--- config.mk ---
export PLATFORM = ihp-sg13g2
export DESIGN_NAME = uart_transmitter
export DESIGN_NICKNAME = d
export VERILOG_FILES = /design/src/rtl/uart_transmitter.sv
export SDC_FILE = /design/constraint.sdc
export NUM_CORES = 1
export LEC_CHECK = 0
export ABC_AREA = 1
export BUFFER_PORTS_ARGS = -buffer_cell sg13g2_buf_2
export CAP_MARGIN = 5
export CORE_MARGIN = 30
export CORE_UTILIZATION = 55
export DETAILED_ROUTE_END_ITERATION = 7
export HOLD_SLACK_MARGIN = 0.05
export PLACE_DENSITY = 0.81
export SETUP_SLACK_MARGIN = 0.15
export SYNTH_ARGS = -nofsm -noshare
export SYNTH_HDL_FRONTEND = slang
export SYNTH_SLANG_ARGS = --single-unit
--- constraint.sdc ---
create_clock -name clk -period 1.1 [get_ports clk]
set_input_delay 0.11 -clock clk [delete_from_list [all_inputs] [get_ports clk]]
set_output_delay 0.11 -clock clk [all_outputs]
set_load 0.05 [all_outputs]
--- src/rtl/uart_transmitter.sv ---
// 8N1 UART transmitter with valid/ready byte intake; SerialOut is registered.
// Define UART_TX_PARITY_EN to insert an even-parity bit between data and stop.
module uart_transmitter #(
   parameter int CLOCK_FREQ = 100_000_000,
   parameter int BAUD_RATE  = 115_200
) (
   input  logic       clk,
   input  logic       reset,
   input  logic [7:0] DataIn,
   input  logic       DataInValid,
   output logic       DataInReady,
   output logic       SerialOut
);
   localparam int CLKS_PER_BIT = CLOCK_FREQ / BAUD_RATE;
   localparam int CntW = (CLKS_PER_BIT > 2) ? $clog2(CLKS_PER_BIT) : 1;
   localparam logic [CntW-1:0] LastCnt = CntW'(CLKS_PER_BIT - 1);

   generate
      if (CLKS_PER_BIT < 2) begin : gBadBaud
         $error("uart_transmitter: CLOCK_FREQ/BAUD_RATE must be at least 2");
      end
   endgenerate

   typedef enum logic [2:0] {
      IDLE,
      START,
      DATA,
`ifdef UART_TX_PARITY_EN
      PARITY,
`endif
      STOP
   } stateType;

   stateType        state, stateNext;
   logic [CntW-1:0] baudCnt, baudNext;
   logic [2:0]      bitIdx, idxNext;
   logic [7:0]      shiftReg, shiftNext;
   logic            serialReg, serialNext;
   logic            bitDone;
`ifdef UART_TX_PARITY_EN
   logic            parityBit, parityNext;
`endif

   assign bitDone     = (baudCnt == LastCnt);
   assign DataInReady = (state == IDLE);
   assign SerialOut   = serialReg;

   always_ff @(posedge clk or posedge reset) begin
      if (reset) begin
         state     <= IDLE;
         baudCnt   <= '0;
         bitIdx    <= '0;
         shiftReg  <= '0;
         serialReg <= 1'b1;
`ifdef UART_TX_PARITY_EN
         parityBit <= 1'b0;
`endif
      end else begin
         state     <= stateNext;
         baudCnt   <= baudNext;
         bitIdx    <= idxNext;
         shiftReg  <= shiftNext;
         serialReg <= serialNext;
`ifdef UART_TX_PARITY_EN
         parityBit <= parityNext;
`endif
      end
   end

   // serialNext is the line value for the cycle after this edge, so each
   // transition computes the level of the bit it is entering.
   always_comb begin
      stateNext  = state;
      baudNext   = baudCnt + 1'b1;
      idxNext    = bitIdx;
      shiftNext  = shiftReg;
      serialNext = serialReg;
`ifdef UART_TX_PARITY_EN
      parityNext = parityBit;
`endif
      case (state)
         IDLE: begin
            baudNext   = '0;
            serialNext = 1'b1;
            if (DataInValid) begin
               stateNext  = START;
               shiftNext  = DataIn;
               idxNext    = '0;
               serialNext = 1'b0;
`ifdef UART_TX_PARITY_EN
               parityNext = ^DataIn;
`endif
            end
         end
         START: begin
            if (bitDone) begin
               baudNext   = '0;
               stateNext  = DATA;
               serialNext = shiftReg[0];
            end
         end
         DATA: begin
            if (bitDone) begin
               baudNext = '0;
               if (bitIdx == 3'd7) begin
`ifdef UART_TX_PARITY_EN
                  stateNext  = PARITY;
                  serialNext = parityBit;
`else
                  stateNext  = STOP;
                  serialNext = 1'b1;
`endif
               end else begin
                  idxNext    = bitIdx + 3'd1;
                  shiftNext  = {1'b0, shiftReg[7:1]};
                  serialNext = shiftReg[1];
               end
            end
         end
`ifdef UART_TX_PARITY_EN
         PARITY: begin
            if (bitDone) begin
               baudNext   = '0;
               stateNext  = STOP;
               serialNext = 1'b1;
            end
         end
`endif
         STOP: begin
            if (bitDone) begin
               baudNext   = '0;
               stateNext  = IDLE;
               serialNext = 1'b1;
            end
         end
         default: begin
            baudNext   = '0;
            stateNext  = IDLE;
            serialNext = 1'b1;
         end
      endcase
   end
endmodule

--- ihp-sg13g2_excerpts/config.mk ---
# Some lines of ihp-sg13g2/config.mk
# A value set with ?= is a default, which the design's own settings replace.
export DONT_USE_CELLS += \
sg13g2_lgcp_1 \
sg13g2_sighold \
sg13g2_slgcp_1 \
sg13g2_dfrbp_2
export MIN_ROUTING_LAYER    ?= Metal2
export MAX_ROUTING_LAYER    ?= Metal5
--- ihp-sg13g2_excerpts/tech.lef ---
# Some lines of ihp-sg13g2/lef/sg13g2_tech.lef
LAYER Metal2
  TYPE ROUTING ;
  DIRECTION VERTICAL ;
  PITCH 0.48 ;
  WIDTH 0.20 ;
END Metal2
LAYER Metal3
  TYPE ROUTING ;
  DIRECTION HORIZONTAL ;
  PITCH 0.42 ;
  WIDTH 0.20 ;
END Metal3
LAYER Metal4
  TYPE ROUTING ;
  DIRECTION VERTICAL ;
  PITCH 0.48 ;
  WIDTH 0.20 ;
END Metal4
LAYER Metal5
  TYPE ROUTING ;
  DIRECTION HORIZONTAL ;
  PITCH 0.42 ;
  WIDTH 0.20 ;
END Metal5
# Some lines of ihp-sg13g2/lef/sg13g2_stdcell.lef
SITE CoreSite
  CLASS CORE ;
  SIZE 0.48 BY 3.78 ;
END CoreSite
--- ihp-sg13g2_excerpts/setRC.tcl ---
# Some lines of ihp-sg13g2/setRC.tcl
# Resistance in kohm and capacitance in pF, per um of wire. Final timing uses extracted values instead.
set_layer_rc -layer Metal2 -resistance 2.53519E-03 -capacitance 1.69121E-04
set_layer_rc -layer Metal3 -resistance 1.54329E-03 -capacitance 1.82832E-04
set_layer_rc -layer Metal4 -resistance 6.31424E-04 -capacitance 1.66454E-04
set_layer_rc -layer Metal5 -resistance 6.84051E-04 -capacitance 8.57431E-05
set_wire_rc -signal -resistance 2.07259E-03 -capacitance 1.73072E-04
set_wire_rc -clock -resistance 2.48603E-03 -capacitance 1.44812E-04
--- ihp-sg13g2_excerpts/cells.lib ---
/* Parts of the Liberty data used for synthesis and timing (excerpt, values as in the source).
   Cells: for some kinds of gate, the type with the most total area after synthesis of the first
   run. Some cells of the worst setup path after layout of the first run are included. Some of that
   path's arcs have their delay table, in full. Further tables are examples, with their first few
   index points only. Everything else is left out. */
/* ihp-sg13g2/lib/sg13g2_stdcell_typ_1p20V_25C.lib */
library (sg13g2_stdcell_typ_1p20V_25C) {
  delay_model : table_lookup;
  capacitive_load_unit (1,pf);
  leakage_power_unit : "1pW";
  time_unit : "1ns";
  voltage_unit : "1V";
  nom_temperature : 25;
  nom_voltage : 1.2;
  operating_conditions (sg13g2_stdcell_typ_1p20V_25C) {
    process : 1;
    temperature : 25;
    voltage : 1.2;
  }
  power_lut_template (POWER_7x7ds1) {
    variable_1 : input_transition_time;
    variable_2 : total_output_net_capacitance;
  }
  lu_table_template (TIMING_DELAY_7x7ds1) {
    variable_1 : input_net_transition;
    variable_2 : total_output_net_capacitance;
  }
  power_lut_template (passive_POWER_7x1ds1) {
    variable_1 : input_transition_time;
  }
  cell (sg13g2_dfrbpq_1) {
    area : 48.9888;
    cell_leakage_power : 510.516;
    pin (Q) {
      direction : "output";
      function : "IQ";
      max_capacitance : 0.3;
    }
    pin (CLK) {
      direction : "input";
      capacitance : 0.00276968;
      internal_power () {
        rise_power (passive_POWER_7x1ds1) {
          index_1 ("0.0186, 0.0966");
          values ( \
            "0.0110468, 0.0106605" \
          );
        }
      }
    }
    pin (D) {
      direction : "input";
      capacitance : 0.00141962;
    }
    pin (RESET_B) {
      direction : "input";
      capacitance : 0.00508666;
    }
    ff (IQ,IQN) {
      clear : "RESET_B'";
      clocked_on : "CLK";
      next_state : "D";
    }
  }
  cell (sg13g2_inv_1) {
    area : 5.4432;
    cell_leakage_power : 63.0032;
    pin (Y) {
      direction : "output";
      function : "!(A)";
      max_capacitance : 0.3;
    }
    pin (A) {
      direction : "input";
      capacitance : 0.00286745;
    }
  }
  cell (sg13g2_nand2_1) {
    area : 7.2576;
    cell_leakage_power : 81.2456;
    pin (Y) {
      direction : "output";
      function : "!(A*B)";
      max_capacitance : 0.3;
    }
    pin (A) {
      direction : "input";
      capacitance : 0.00288593;
    }
    pin (B) {
      direction : "input";
      capacitance : 0.00297812;
    }
  }
  cell (sg13g2_nand3_1) {
    area : 9.072;
    pin (Y) {
      direction : "output";
      function : "!(A*B*C)";
      max_capacitance : 0.3;
      timing () {
        related_pin : "A";
        timing_sense : negative_unate;
        timing_type : combinational;
        cell_fall (TIMING_DELAY_7x7ds1) {
          index_1 ("0.0186, 0.0966, 0.174, 0.3294, 0.6408, 1.263, 2.5074");
          index_2 ("0.001, 0.0234, 0.039, 0.0648, 0.108, 0.18, 0.3");
          values ( \
            "0.0439296, 0.180243, 0.273306, 0.426913, 0.684112, 1.11264, 1.82685", \
            "0.0694206, 0.217081, 0.310674, 0.464647, 0.722055, 1.15111, 1.86538", \
            "0.0856332, 0.252329, 0.347774, 0.502035, 0.759518, 1.18809, 1.90242", \
            "0.108146, 0.311207, 0.416124, 0.575859, 0.834069, 1.2623, 1.97746", \
            "0.140848, 0.401689, 0.527262, 0.708536, 0.98259, 1.41476, 2.12781", \
            "0.187646, 0.531913, 0.692326, 0.915855, 1.23504, 1.70455, 2.43509", \
            "0.254861, 0.712685, 0.926169, 1.21319, 1.61689, 2.17871, 2.99382" \
          );
        }
      }
    }
    pin (A) {
      direction : "input";
      capacitance : 0.00287977;
    }
    pin (B) {
      direction : "input";
      capacitance : 0.00300949;
    }
    pin (C) {
      direction : "input";
      capacitance : 0.00297917;
    }
  }
  cell (sg13g2_nor3_2) {
    area : 16.3296;
    pin (Y) {
      direction : "output";
      function : "!(A+B+C)";
      max_capacitance : 0.6;
      timing () {
        related_pin : "A";
        timing_sense : negative_unate;
        timing_type : combinational;
        cell_rise (TIMING_DELAY_7x7ds1) {
          index_1 ("0.0186, 0.0966, 0.174, 0.3294, 0.6408, 1.263, 2.5074");
          index_2 ("0.001, 0.0468, 0.078, 0.1296, 0.216, 0.36, 0.6");
          values ( \
            "0.0698204, 0.274513, 0.411829, 0.638429, 1.01783, 1.65016, 2.70379", \
            "0.0948904, 0.301871, 0.439684, 0.66699, 1.04692, 1.67923, 2.73304", \
            "0.109775, 0.323608, 0.461461, 0.688967, 1.06903, 1.70201, 2.75691", \
            "0.128533, 0.362803, 0.502901, 0.731004, 1.11134, 1.74478, 2.79978", \
            "0.149125, 0.428172, 0.57874, 0.814054, 1.19694, 1.83053, 2.88534", \
            "0.168562, 0.527175, 0.698296, 0.957682, 1.35908, 2.00138, 3.05584", \
            "0.199321, 0.666973, 0.881741, 1.18385, 1.63132, 2.31513, 3.39595" \
          );
        }
      }
    }
    pin (A) {
      direction : "input";
      capacitance : 0.00575969;
    }
    pin (B) {
      direction : "input";
      capacitance : 0.0057518;
    }
    pin (C) {
      direction : "input";
      capacitance : 0.00557185;
    }
  }
  cell (sg13g2_o21ai_1) {
    area : 9.072;
    cell_leakage_power : 126.64;
    pin (Y) {
      direction : "output";
      function : "!((A1+A2)*B1)";
      max_capacitance : 0.3;
      internal_power () {
        related_pin : "B1";
        rise_power (POWER_7x7ds1) {
          index_1 ("0.0186, 0.0966, 0.174");
          index_2 ("0.001, 0.0234");
          values ( \
            "0.00172614, 0.00224959", \
            "0.00156982, 0.00200902", \
            "0.00172095, 0.00186158" \
          );
        }
      }
    }
    pin (A1) {
      direction : "input";
      capacitance : 0.00337155;
    }
    pin (A2) {
      direction : "input";
      capacitance : 0.0033406;
    }
    pin (B1) {
      direction : "input";
      capacitance : 0.00320963;
    }
  }
}
# Cells and area after synthesis of the first run, for the excerpt's cell types
# synth_cell_usage
cell_type	count	total_area_um2
dfrbpq_1	24	1175.7
o21ai_1	22	199.6
nand2_1	23	166.9
inv_1	16	87.1
nand3_1	4	36.3
nor3_2	2	32.7
types not in the excerpt (19)	47	457.2
total	138	2155.5

# Worst setup path after layout of the first run, arc by arc
# Extracted parasitics: loads include the wires, and delays are computed at the effective capacitance, not at the whole load.
# layout_path_start
kind	reg2reg
launch_clock_arrival_ns	0.1900
# layout_arcs
cell_type	pins	edge_in_out	input_wire_delay_ns	input_transition_ns	fanout	load_pF	arc_delay_ns	t_out_ns
dfrbpq_2	CLK->Q	rise->rise	0.0000	0.0626	3	0.0229	0.2228	0.4128
buf_8	A->X	rise->rise	0.0001	0.0582	1	0.0231	0.0838	0.4967
inv_8	A->Y	rise->fall	0.0001	0.0263	2	0.0102	0.0203	0.5172
nor3_2	A->Y	fall->rise	0.0000	0.0117	2	0.0068	0.0933	0.6105
nand3_1	A->Y	rise->fall	0.0000	0.0812	2	0.0091	0.1172	0.7278
nor3_2	C->Y	fall->rise	0.0000	0.1029	4	0.0204	0.1616	0.8894
nand2_2	A->Y	rise->fall	0.0002	0.1644	2	0.0104	0.0883	0.9779
nand2b_2	B->Y	fall->rise	0.0001	0.0645	1	0.0041	0.0366	1.0145
nor2b_2	B_N->Y	rise->rise	0.0000	0.0274	1	0.0028	0.0883	1.1028
# layout_capture
arrival_ns	1.1028
required_time_ns	1.1807
setup_slack_ns	0.0778

==> flow_summary_export.csv, run 1 <==
group,metric,value,unit
run_status,outcome,"completed",
global_routing,grt_remaining_overflow,0,
critical_path,required,1180,ps
yosys,synth_top_area_share,54.5,%
die,design.core.area,3740,um2
yosys,ys_warn_count,1,
global_routing,grt_pass1_vias,913,
yosys,avgSynthCellArea,15.6,um2
drt,dr.first_iter.drc_count,61,
critical_path,crit_path_end_kind,"flop",
drt,routed_wl,3.64,mm
clocking,clkTransAtPathRegs,70,ps
critical_path,cpMostUsedCell,"nor3_2",
critical_path,ff2ff_setup_slack,80,ps
die,ios,13,
clocking,clock_latency,200,ps
die,dieWidth,123,um
finish,syn_to_final_growth,20.6,%
finish,fill_cells,186,
yosys,syn-cell-area,2160,um2
critical_path,timing.rr.start,"baudCnt[2]$_DFF_PP0_",
global_routing,grt_start_max_net_pins,9,
yosys,synth_common_cells,"dfrbpq_1 (24), nand2_1 (23), o21ai_1 (22)",
sta,rsz0062_at_grt,"yes",
sta,tns,0,ps
sta,drv_fanout,0,
hold_path,min_from,"DataIn[7]",
pwr,p_leak,85.5,nW
yosys,syn_nets,149,
yosys,ys_types,25,
hold_path,hp-class,"in -> reg",
finish,final_cells,178,
clocking,clock-sinks,24,
die,row_count,16,
die,taps,0,
finish,final_util,69.4,%
sta,post-route-period-util,92.9,%
pwr,p_seq_share,55.8,%
clocking,htree_levels,2,
clocking,clk_path_buf_depth,2,
sta,period_minus_slack,1020,ps
clocking,cts_tree,"done",
finish,drive_above_1_share,27.5,%
clocking,cts_made_buffers,5,
critical_path,critPathLaunchType,"flop",
critical_path,cp_max_fo,4,
pwr,swShare,28.0,%
pwr,p_switching,854,uW
placed_design,io_buffers,12,
global_routing,grt_antenna_before_repair,0,
finish,n_antenna_cell,0,
sta,worst_pin_slew,215,ps
pwr,peakVddDrop,10.0,mV
drt,drt_pass1_iterations,4,
drt,vias_per_cell,5.69,
sta,slew_headroom,91.4,%
sta,hold_viol,0,
hold_path,hold_path_end,"shiftReg[7]$_DFFE_PP0P_",
drt,drc_errors,0,
clocking,cts_hold_buf,0,
global_routing,grt_usage,3.15,%
critical_path,crit_path_max_incr_delay,220,ps
yosys,synth.most_common_cell,"dfrbpq_1",
yosys,yosys-top-cells-area,"dfrbpq_1 (55%), o21ai_1 (9.3%), nand2_1 (7.7%), inv_1 (4.0%), nor2_1 (4.0%)",
yosys,synthCells,138,
yosys,ys_ff_latch,24,
yosys,synth_top_area_cell,"dfrbpq_1",
placed_design,hpwl,2.51,mm
pwr,clkPwrFrac,9.2,%
die,start_util,57.6,%
critical_path,cp_cell_sequence,"buf_8 > inv_8 > nor3_2 > nand3_1 > nor3_2 > nand2_2 > nand2b_2 > nor2b_2",
critical_path,critPathKind,"reg -> reg",
finish,nets,189,
pwr,total_power,3.06,mW
pwr,p_comb_share,35.1,%
global_routing,grt_pass1_wl,5.48,mm
critical_path,arrival,1100,ps
die,fp.dieArea,15000,um2
sta,hold_ws,76.8,ps
sta,drv_slew,0,
drt,num_vias,1012,
pwr,power_density,1180,nW/um2
clocking,clock-root-buffer,"buf_2",
critical_path,slowest_stage,"dfrbpq_2",
sta,fin_skew,11.3,ps
hold_path,hold_depth,3,
pwr,p_int,2.20,mW
critical_path,r2r-end,"baudCnt[9]$_DFF_PP0_",
die,die_y,123,um
sta,fmax,978,MHz
critical_path,reg2reg_depth,8,
drt,wl_per_cell,20.5,um
placed_design,dp.cells,158,
placed_design,gp_congestion,0.476,
sta,setup_violations,0,
yosys,yosysSeqAreaShare,54.5,%
critical_path,crit_buf_inv,2,
critical_path,cp_top_family,"simple AND/OR/NAND/NOR gates",
job,drv_cap,0,
yosys,synth-main-ff-cell,"dfrbpq_1",
drt,ant_nets,0,
flip-flops by register name, summed over array words and instances (netlist names):
name	cells
SerialOut	1
baudCnt	10
bitIdx	3
shiftReg	8
state	2
worst min-delay path, cell delays in order:
cell and delay [ps]:
buf_2 60, inv_1 30, o21ai_1 50
per-layer routing:
metal / GRT usage [%] / vias to the layer above / wire [um]
Metal5: 0 / - / 0
Metal4: 0 / 0 / 154
Metal3: 4.68 / 30 / 1400
Metal2: 8.34 / 438 / 2080
Metal1: - / 544 / -
stage by stage:
stage	instance area, um2	setup slack (ps)
final	2600	77.8
after global routing	2600	16.6
after CTS	2450	102
after detailed placement	2340	86.7
after global placement	2340	89.0
after floorplan	2200	114
power by group through the flow:
stage	Clock, mW	Combinational, mW	Sequential, mW
2_1_floorplan	0	0.711	1.68
3_5_place_dp	0	0.821	1.72
5_1_grt	0.314	1.17	1.73
6_report	0.280	1.07	1.70
3_3_place_gp	0	0.797	1.71
4_1_cts	0.290	0.860	1.70
cells in the final DEF, fill, tap and decap left out:
| cell | synthesis | routed |
|---|---|---|
| dfrbpq_1 | 24 | 15 |
| nand2b_2 | 2 | 2 |
| nor2b_2 | 1 | 1 |
| nor3_2 | 2 | 2 |
| nand3_1 | 4 | 4 |
| buf_1 | 1 | 21 |
| nand2_2 | 2 | 7 |
| a22oi_1 | 1 | 1 |
| o21ai_1 | 22 | 22 |
| inv_2 | 0 | 1 |
| nand3b_1 | 1 | 1 |
| nand2_1 | 23 | 18 |
| a21o_1 | 1 | 1 |
| nand2b_1 | 8 | 8 |
| buf_8 | 0 | 5 |
| inv_8 | 1 | 1 |
| xnor2_1 | 1 | 1 |
| dfrbpq_2 | 0 | 9 |
| a21oi_1 | 1 | 1 |
| inv_1 | 16 | 15 |
| nor2_2 | 2 | 3 |
| nor2_1 | 12 | 11 |
| nor2b_1 | 2 | 2 |
| nor4_2 | 0 | 1 |
| buf_2 | 1 | 17 |
| nor3_1 | 7 | 7 |
| nand4_1 | 1 | 1 |
repair_timing:
| item | CTS | global route |
|---|---|---|
| endpoints found under the setup margin | 16 | 19 |
| endpoints found under the hold margin | 0 | 0 |
| setup buffers | 3 | 10 |
| gates resized for setup | 7 | 12 |
| pin swaps | 3 | 7 |
worst max path at each step:
stage / startpoint / endpoint / slack [ps] / cells after the start
final: baudCnt[2]$_DFF_PP0_ / baudCnt[9]$_DFF_PP0_ / 80 / 8
after detailed placement: baudCnt[2]$_DFF_PP0_ / shiftReg[3]$_DFFE_PP0P_ / 90 / 6
after global routing: baudCnt[7]$_DFF_PP0_ / shiftReg[5]$_DFFE_PP0P_ / 20 / 7
after floorplan: state[0]$_DFFE_PP0P_ / bitIdx[1]$_DFFE_PP0P_ / 110 / 6
after CTS: baudCnt[2]$_DFF_PP0_ / shiftReg[1]$_DFFE_PP0P_ / 100 / 6
after global placement: baudCnt[2]$_DFF_PP0_ / shiftReg[5]$_DFFE_PP0P_ / 90 / 6
cell type report:
| type | count | area, um2 | area share (%) |
|---|---|---|---|
| Inverter | 17 | 107 | 4.12 |
| Timing Repair Buffer | 36 | 365 | 14.0 |
| Sequential cell | 24 | 1190 | 45.8 |
| Multi-Input combinational cell | 94 | 876 | 33.7 |
| Clock buffer | 7 | 59.9 | 2.30 |
cells by family (layout without fill, tap and decap cells):
kind of cell,after synthesis,count (layout),synth area share [%]
compound gates,25,25,10.8
xor+xnor,1,1,0.673
buf+inv,20,60,6.31
flops,24,24,54.5
simple gates,68,68,27.7
No activity file was read; power rests on OpenSTA's default activity.
==> inputs of run 2 (changes only) <==
--- a/config.mk
+++ b/config.mk
@@ -5,14 +5,13 @@
 export SDC_FILE = /design/constraint.sdc
 export NUM_CORES = 1
 export LEC_CHECK = 0
-export ABC_AREA = 1
 export BUFFER_PORTS_ARGS = -buffer_cell sg13g2_buf_2
 export CAP_MARGIN = 5
 export CORE_MARGIN = 30
 export CORE_UTILIZATION = 55
 export DETAILED_ROUTE_END_ITERATION = 7
 export HOLD_SLACK_MARGIN = 0.05
-export PLACE_DENSITY = 0.81
+export PLACE_DENSITY = 0.8
 export SETUP_SLACK_MARGIN = 0.15
 export SYNTH_ARGS = -nofsm -noshare
 export SYNTH_HDL_FRONTEND = slang
==> constraint.sdc (replaced) <==
create_clock -name clk -period 1.2 [get_ports clk]
set_input_delay 0.12 -clock clk [delete_from_list [all_inputs] [get_ports clk]]
set_output_delay 0.12 -clock clk [all_outputs]
set_load 0.05 [all_outputs]
==> run 2 against run 1 <==
  * Maximum frequency decreased by 4.6%
  * Critical path depth decreased by 3
  * Clock skew decreased by 3.0 ps
  * Global-route usage increased by 0.25 points
  * Non-clock buffer count increased by 1
  * Worst hold slack improved by 13 ps
  * Clock power decreased by 13%
  * Largest power group unchanged
==> flow_summary_export.csv, run 2 <==
group,metric,value,unit
run_status,outcome,"completed",
yosys,synth_common_cells,"dfrbpq_1 (24), mux2_1 (14), nor2_1 (11)",
critical_path,required,1300,ps
sta,fin_skew,8.36,ps
yosys,syn_nets,131,
sta,drv_slew,0,
finish,largest_reg_flops,10,
critical_path,critPathLaunchType,"flop",
yosys,synth-main-ff-cell,"dfrbpq_1",
critical_path,timing.rr.start,"baudCnt[8]$_DFF_PP0_",
finish,final_cells,156,
die,start_util,58.4,%
clocking,clock_latency,210,ps
yosys,ys_types,26,
yosys,syn-cell-area,2240,um2
clocking,clkTransAtPathRegs,70,ps
pwr,p_int,1.14,mW
die,design.core.area,3830,um2
yosys,yosysSeqAreaShare,52.5,%
drt,wl_per_cell,24.6,um
pwr,swShare,13.7,%
sta,tns,0,ps
die,row_count,16,
finish,drive_above_1_share,23.7,%
finish,nets,169,
finish,final_common_cell,"buf_2",
clocking,cts_tree,"done",
finish,n_antenna_cell,0,
die,taps,0,
global_routing,grt_antenna_before_repair,0,
critical_path,cp_max_fo,5,
sta,fmax,934,MHz
global_routing,grtUsagemetal2,8.62,%
yosys,synth_top_area_share,52.5,%
clocking,clock-root-buffer,"buf_2",
pwr,clkPwrFrac,18.4,%
global_routing,grt_remaining_overflow,0,
drt,dr.first_iter.drc_count,64,
clocking,clk_path_buf_depth,2,
die,fp.dieArea,15300,um2
hold_path,hp-class,"in -> reg",
sta,post-route-period-util,89.3,%
pwr,p_leak,92.2,nW
global_routing,top_usage_layer,"Metal2",
global_routing,use_metal4,0,%
placed_design,hpwl,2.84,mm
global_routing,grt_usage,3.40,%
clocking,htree_levels,2,
yosys,avgSynthCellArea,18.7,um2
drt,vias_per_cell,6.24,
die,ios,13,
global_routing,grt_util_metal3,5.34,%
drt,wl_metal2,2.12,mm
yosys,yosys-top-cells-area,"dfrbpq_1 (53%), mux2_1 (11%), xor2_1 (3.9%), nor3_1 (3.6%), nor2_1 (3.6%)",
finish,syn_to_final_growth,14.9,%
job,drv_cap,0,
sta,drv_fanout,0,
drt,metal4_length,85,um
sta,slew_headroom,90.4,%
clocking,cts_hold_buf,0,
finish,final_cell_mix,"buf_2 (20), buf_1 (19), dfrbpq_1 (18)",
critical_path,crit_path_end_kind,"flop",
sta,hold_viol,0,
sta,worst_pin_slew,240,ps
sta,period_minus_slack,1070,ps
finish,fill_cells,188,
pwr,p_comb_share,2.8,%
placed_design,gp_congestion,0.486,
pwr,power_density,514,nW/um2
clocking,clock-sinks,24,
pwr,total_power,1.32,mW
pwr,p_switching,181,uW
finish,largest-register,"baudCnt",
yosys,ys_warn_count,1,
critical_path,arrival,1170,ps
yosys,synthCells,120,
placed_design,dp.cells,139,
clocking,cts_made_buffers,5,
global_routing,grt_pass1_wl,5.95,mm
drt,ant_nets,0,
drt,wl_metal3,1.63,mm
global_routing,grt_start_max_net_pins,9,
hold_path,min_from,"DataIn[7]",
yosys,synth_top_area_cell,"dfrbpq_1",
pwr,p_seq_share,78.8,%
placed_design,io_buffers,12,
pwr,peakVddDrop,4.46,mV
critical_path,critPathKind,"reg -> reg",
die,dieWidth,124,um
critical_path,critical_path.startpoint,"baudCnt[8]$_DFF_PP0_",
drt,num_vias,973,
drt,drt_pass1_iterations,4,
die,die_y,124,um
global_routing,grt_pass1_vias,976,
finish,reg_top3,"baudCnt x10, shiftReg x8, bitIdx x3",
yosys,synth.most_common_cell,"dfrbpq_1",
drt,routed_wl,3.83,mm
sta,setup_violations,0,
yosys,ys_ff_latch,24,
sta,rsz0062_at_grt,"yes",
drt,drc_errors,0,
-- run 2: cell types whose count changed in the layout (fill, tap and decap cells not counted), sizes merged, moves of 6 or more --
cell / previous run / this run
o21ai: 22 / 5
nand2b: 10 / 2
mux2: 0 / 14
inv: 17 / 6
nand2: 25 / 7
xor2: 0 / 6
-- run 2: repair_timing --
| action | CTS | global route |
|---|---|---|
| setup buffers | 5 | 7 |
| gates cloned | 0 | 0 |
| gates resized for setup | 13 | 8 |
| endpoints found under the setup margin | 16 | 16 |
| pin swaps | 3 | 3 |
-- run 2: critical path: stages, from the launching register on --
cell and delay (ps):
dfrbpq_2 200, nor2b_2 110, nand4_1 160, o21ai_1 170, buf_2 150, mux2_1 170
-- run 2: cell type report --
type                            count  area (um2)  share of cell area [%]
Inverter                            6        32.7                    1.27
Timing Repair Buffer               37         327                    12.7
Multi-Input combinational cell     84         982                    38.2
Clock buffer                        5        45.4                    1.76
Sequential cell                    24        1190                    46.1
-- run 2: layer usage --
metal,vias to the layer above,part of all wire (%)
Metal1,509,-
Metal2,444,55
Metal3,20,42
Metal4,0,2.2
Metal5,-,0
-- run 2: power groups by stage --
stage	logic (mW)	registers, mW	clock network (mW)
floorplan	0.0178	1.06	0
global placement	0.0355	1.06	0
detailed placement	0.0367	1.06	0
CTS	0.0369	1.04	0.248
global route	0.0395	1.04	0.281
finish	0.0364	1.04	0.244
-- run 2: kinds of logic (layout without fill, tap and decap cells) --
group / count (synthesis) / in the layout / synth area share, %
DFF: 24 / 24 / 52.5
buffers and inverters: 12 / 48 / 4.46
and+or+nand+nor: 51 / 51 / 21.0
xor gates and xnor gates: 10 / 10 / 6.48
muxes: 14 / 14 / 11.3
AOI/OAI and AO/OA: 9 / 9 / 4.21
-- run 2: stage by stage --
stage	hold slack [ps]	instance area [um2]	setup slack, ps	util, %
2_1_floorplan	219	2240	178	-
3_3_place_gp	276	2380	142	62.0
3_5_place_dp	294	2380	45.8	62.0
4_1_cts	93.7	2500	133	65.2
5_1_grt	80.9	2570	69.6	67.1
6_report	89.7	2570	129	67.1
-- run 2: path summary, 6_finish.rpt --
check                      depth (start not counted)  slack (ps)                       to
setup / recovery                                   5         130  shiftReg[4]$_DFFE_PP0P_
hold / removal                                     3          90  shiftReg[7]$_DFFE_PP0P_
min in group asynchronous                          2         220     baudCnt[1]$_DFF_PP0_
hold reg to reg                                    2         330  shiftReg[7]$_DFFE_PP0P_
max in group asynchronous                          3         660  shiftReg[1]$_DFFE_PP0P_
setup reg to reg                                   5         130  shiftReg[4]$_DFFE_PP0P_
==> inputs of run 3 (changes only) <==
--- a/config.mk
+++ b/config.mk
@@ -10,6 +10,7 @@
 export CORE_MARGIN = 30
 export CORE_UTILIZATION = 55
 export DETAILED_ROUTE_END_ITERATION = 7
+export GPL_TIMING_DRIVEN = 0
 export HOLD_SLACK_MARGIN = 0.05
 export PLACE_DENSITY = 0.8
 export SETUP_SLACK_MARGIN = 0.15
==> run 3 against run 2 <==
  * Wire length rose by 11%
  * Global-route usage rose by 0.097 points
  * Critical path depth rose by 3
  * Critical path type unchanged
  * Clock skew fell by 0.75 ps
  * Count of clock-buffer cells in the layout did not move
  * Sequential power barely moved
  * Maximum frequency fell by 9.9%
  * First-iteration DRC count rose by 23%
  * Non-clock buffer count rose by 8
  * Die area did not move
  * Design area rose by 11%
==> flow_summary_export.csv, run 3 (synthesis gave the netlist of run 2 again) <==
group,metric,value,unit
global_routing,grt_pass1_wl,6.18,mm
sta,fin_skew,7.61,ps
sta,hold_ws,119,ps
hold_path,hp-class,"in -> reg",
placed_design,placed_area,2410,um2
critical_path,crit_path_end_kind,"flop",
sta,fmax,841,MHz
pwr,clkPwrFrac,18.4,%
drt,wl_metal2,2.35,mm
finish,final_common_cell,"buf_2",
pwr,swShare,13.8,%
drt,wl_per_cell,25.9,um
critical_path,critPathLaunchType,"flop",
clocking,clkTransAtPathRegs,70,ps
die,start_util,58.4,%
global_routing,grt_start_max_net_pins,9,
die,die_y,124,um
finish,final_area,2850,um2
drt,drc_errors,0,
pwr,p_comb_share,2.9,%
finish,fill_cells,163,
finish,largest-register,"baudCnt",
sta,drv_slew,0,
sta,tns,0,ps
placed_design,io_buffers,12,
die,taps,0,
finish,nets,177,
die,row_count,16,
die,dieWidth,124,um
drt,metal4_length,145,um
pwr,p_seq_share,78.7,%
sta,post-route-period-util,99.1,%
clocking,clock-sinks,24,
pwr,peakVddDrop,4.33,mV
drt,wl_metal3,1.75,mm
drt,num_vias,1054,
finish,final_cell_mix,"buf_2 (23), buf_1 (20), dfrbpq_1 (17)",
sta,slew_headroom,90.0,%
finish,reg_top3,"baudCnt x10, shiftReg x8, bitIdx x3",
sta,hold_viol,0,
clocking,cts_made_buffers,5,
run_status,outcome,"completed",
clocking,clock_latency,200,ps
sta,period_minus_slack,1190,ps
pwr,p_leak,82.8,nW
finish,syn_to_final_growth,27.4,%
drt,vias_per_cell,6.43,
drt,ant_nets,0,
drt,drt_pass1_iterations,4,
critical_path,arrival,1270,ps
die,fp.dieArea,15300,um2
die,ios,13,
clocking,cts_hold_buf,0,
clocking,clk_path_buf_depth,2,
drt,routed_wl,4.25,mm
sta,worst_pin_slew,251,ps
finish,largest_reg_flops,10,
pwr,power_density,465,nW/um2
global_routing,grt_pass1_vias,1010,
global_routing,grt_usage,3.49,%
drt,dr.first_iter.drc_count,79,
clocking,cts_tree,"done",
sta,setup_violations,0,
drt,highest_layer,"Metal4",
clocking,htree_levels,2,
finish,drive_above_1_share,30.5,%
job,drv_cap,0,
critical_path,required,1280,ps
sta,rsz0062_at_grt,"yes",
finish,n_antenna_cell,0,
pwr,p_switching,183,uW
placed_design,hpwl,2.71,mm
critical_path,cp_max_fo,8,
critical_path,critPathKind,"reg -> reg",
clocking,clock-root-buffer,"buf_2",
global_routing,grt_antenna_before_repair,0,
die,design.core.area,3830,um2
global_routing,grt_remaining_overflow,0,
placed_design,gp_congestion,0.485,
pwr,p_int,1.14,mW
sta,drv_fanout,0,
==> run 3: layer usage <==
layer,track usage [%],vias up
Metal1,-,523
Metal2,8.91,495
Metal3,5.46,36
Metal4,0,0
Metal5,0,-
==> run 3: power groups by stage <==
stage                     Combinational (mW)  Sequential (mW)  Clock, mW
after detailed placement              0.0380             1.06          0
after CTS                             0.0383             1.04      0.248
after global placement                0.0333             1.06          0
final                                 0.0385             1.04      0.244
after floorplan                       0.0178             1.06          0
after global routing                  0.0407             1.04      0.271
==> run 3: layout make-up <==
cell class              instances  area [um2]  share of cell area [%]
flip-flops and latches         24        1190                    41.7
plain buffers                   6        96.2                    3.37
multi-input cells              84        1030                    35.9
repair buffers                 39         464                    16.3
clock buffers                   5        45.4                    1.59
inverters                       6        32.7                    1.15
==> run 3: through the flow <==
stage	instances	power, mW	util (%)	setup slack, ps
finish	164	1.33	74.4	10.8
global route	164	1.35	74.4	-28.1
CTS	153	1.33	68.6	64.6
detailed placement	140	1.10	62.8	-245
global placement	132	1.09	61.3	70.1
floorplan	120	1.08	-	178
==> run 3: what timing repair did <==
action                                  4_1_cts  5_1_grt
setup buffers                                 8       11
endpoints found under the setup margin       20       14
cloned                                        0        0
gates resized for setup                      26       17
pin swaps                                     2        8
==> run 3: path summary, 6_finish.rpt <==
kind	slack, ps	cells after the start	startpoint	to
setup / recovery	10	8	state[1]$_DFFE_PP0P_	shiftReg[1]$_DFFE_PP0P_
hold / removal	120	3	DataIn[7]	shiftReg[7]$_DFFE_PP0P_
setup reg to reg	10	8	state[1]$_DFFE_PP0P_	shiftReg[1]$_DFFE_PP0P_
hold reg to reg	320	2	bitIdx[2]$_DFFE_PP0P_	bitIdx[2]$_DFFE_PP0P_
max in group asynchronous	560	4	reset	bitIdx[0]$_DFFE_PP0P_
min in group asynchronous	320	3	reset	bitIdx[2]$_DFFE_PP0P_
==> run 3: critical path, cell delays in order, from the launching register on <==
cell and delay, ps:
dfrbpq_1 210, buf_8 80, buf_16 60, nor2b_2 110, nand3b_1 120, o21ai_1 160, buf_8 120, buf_16 70
mux2_1 150
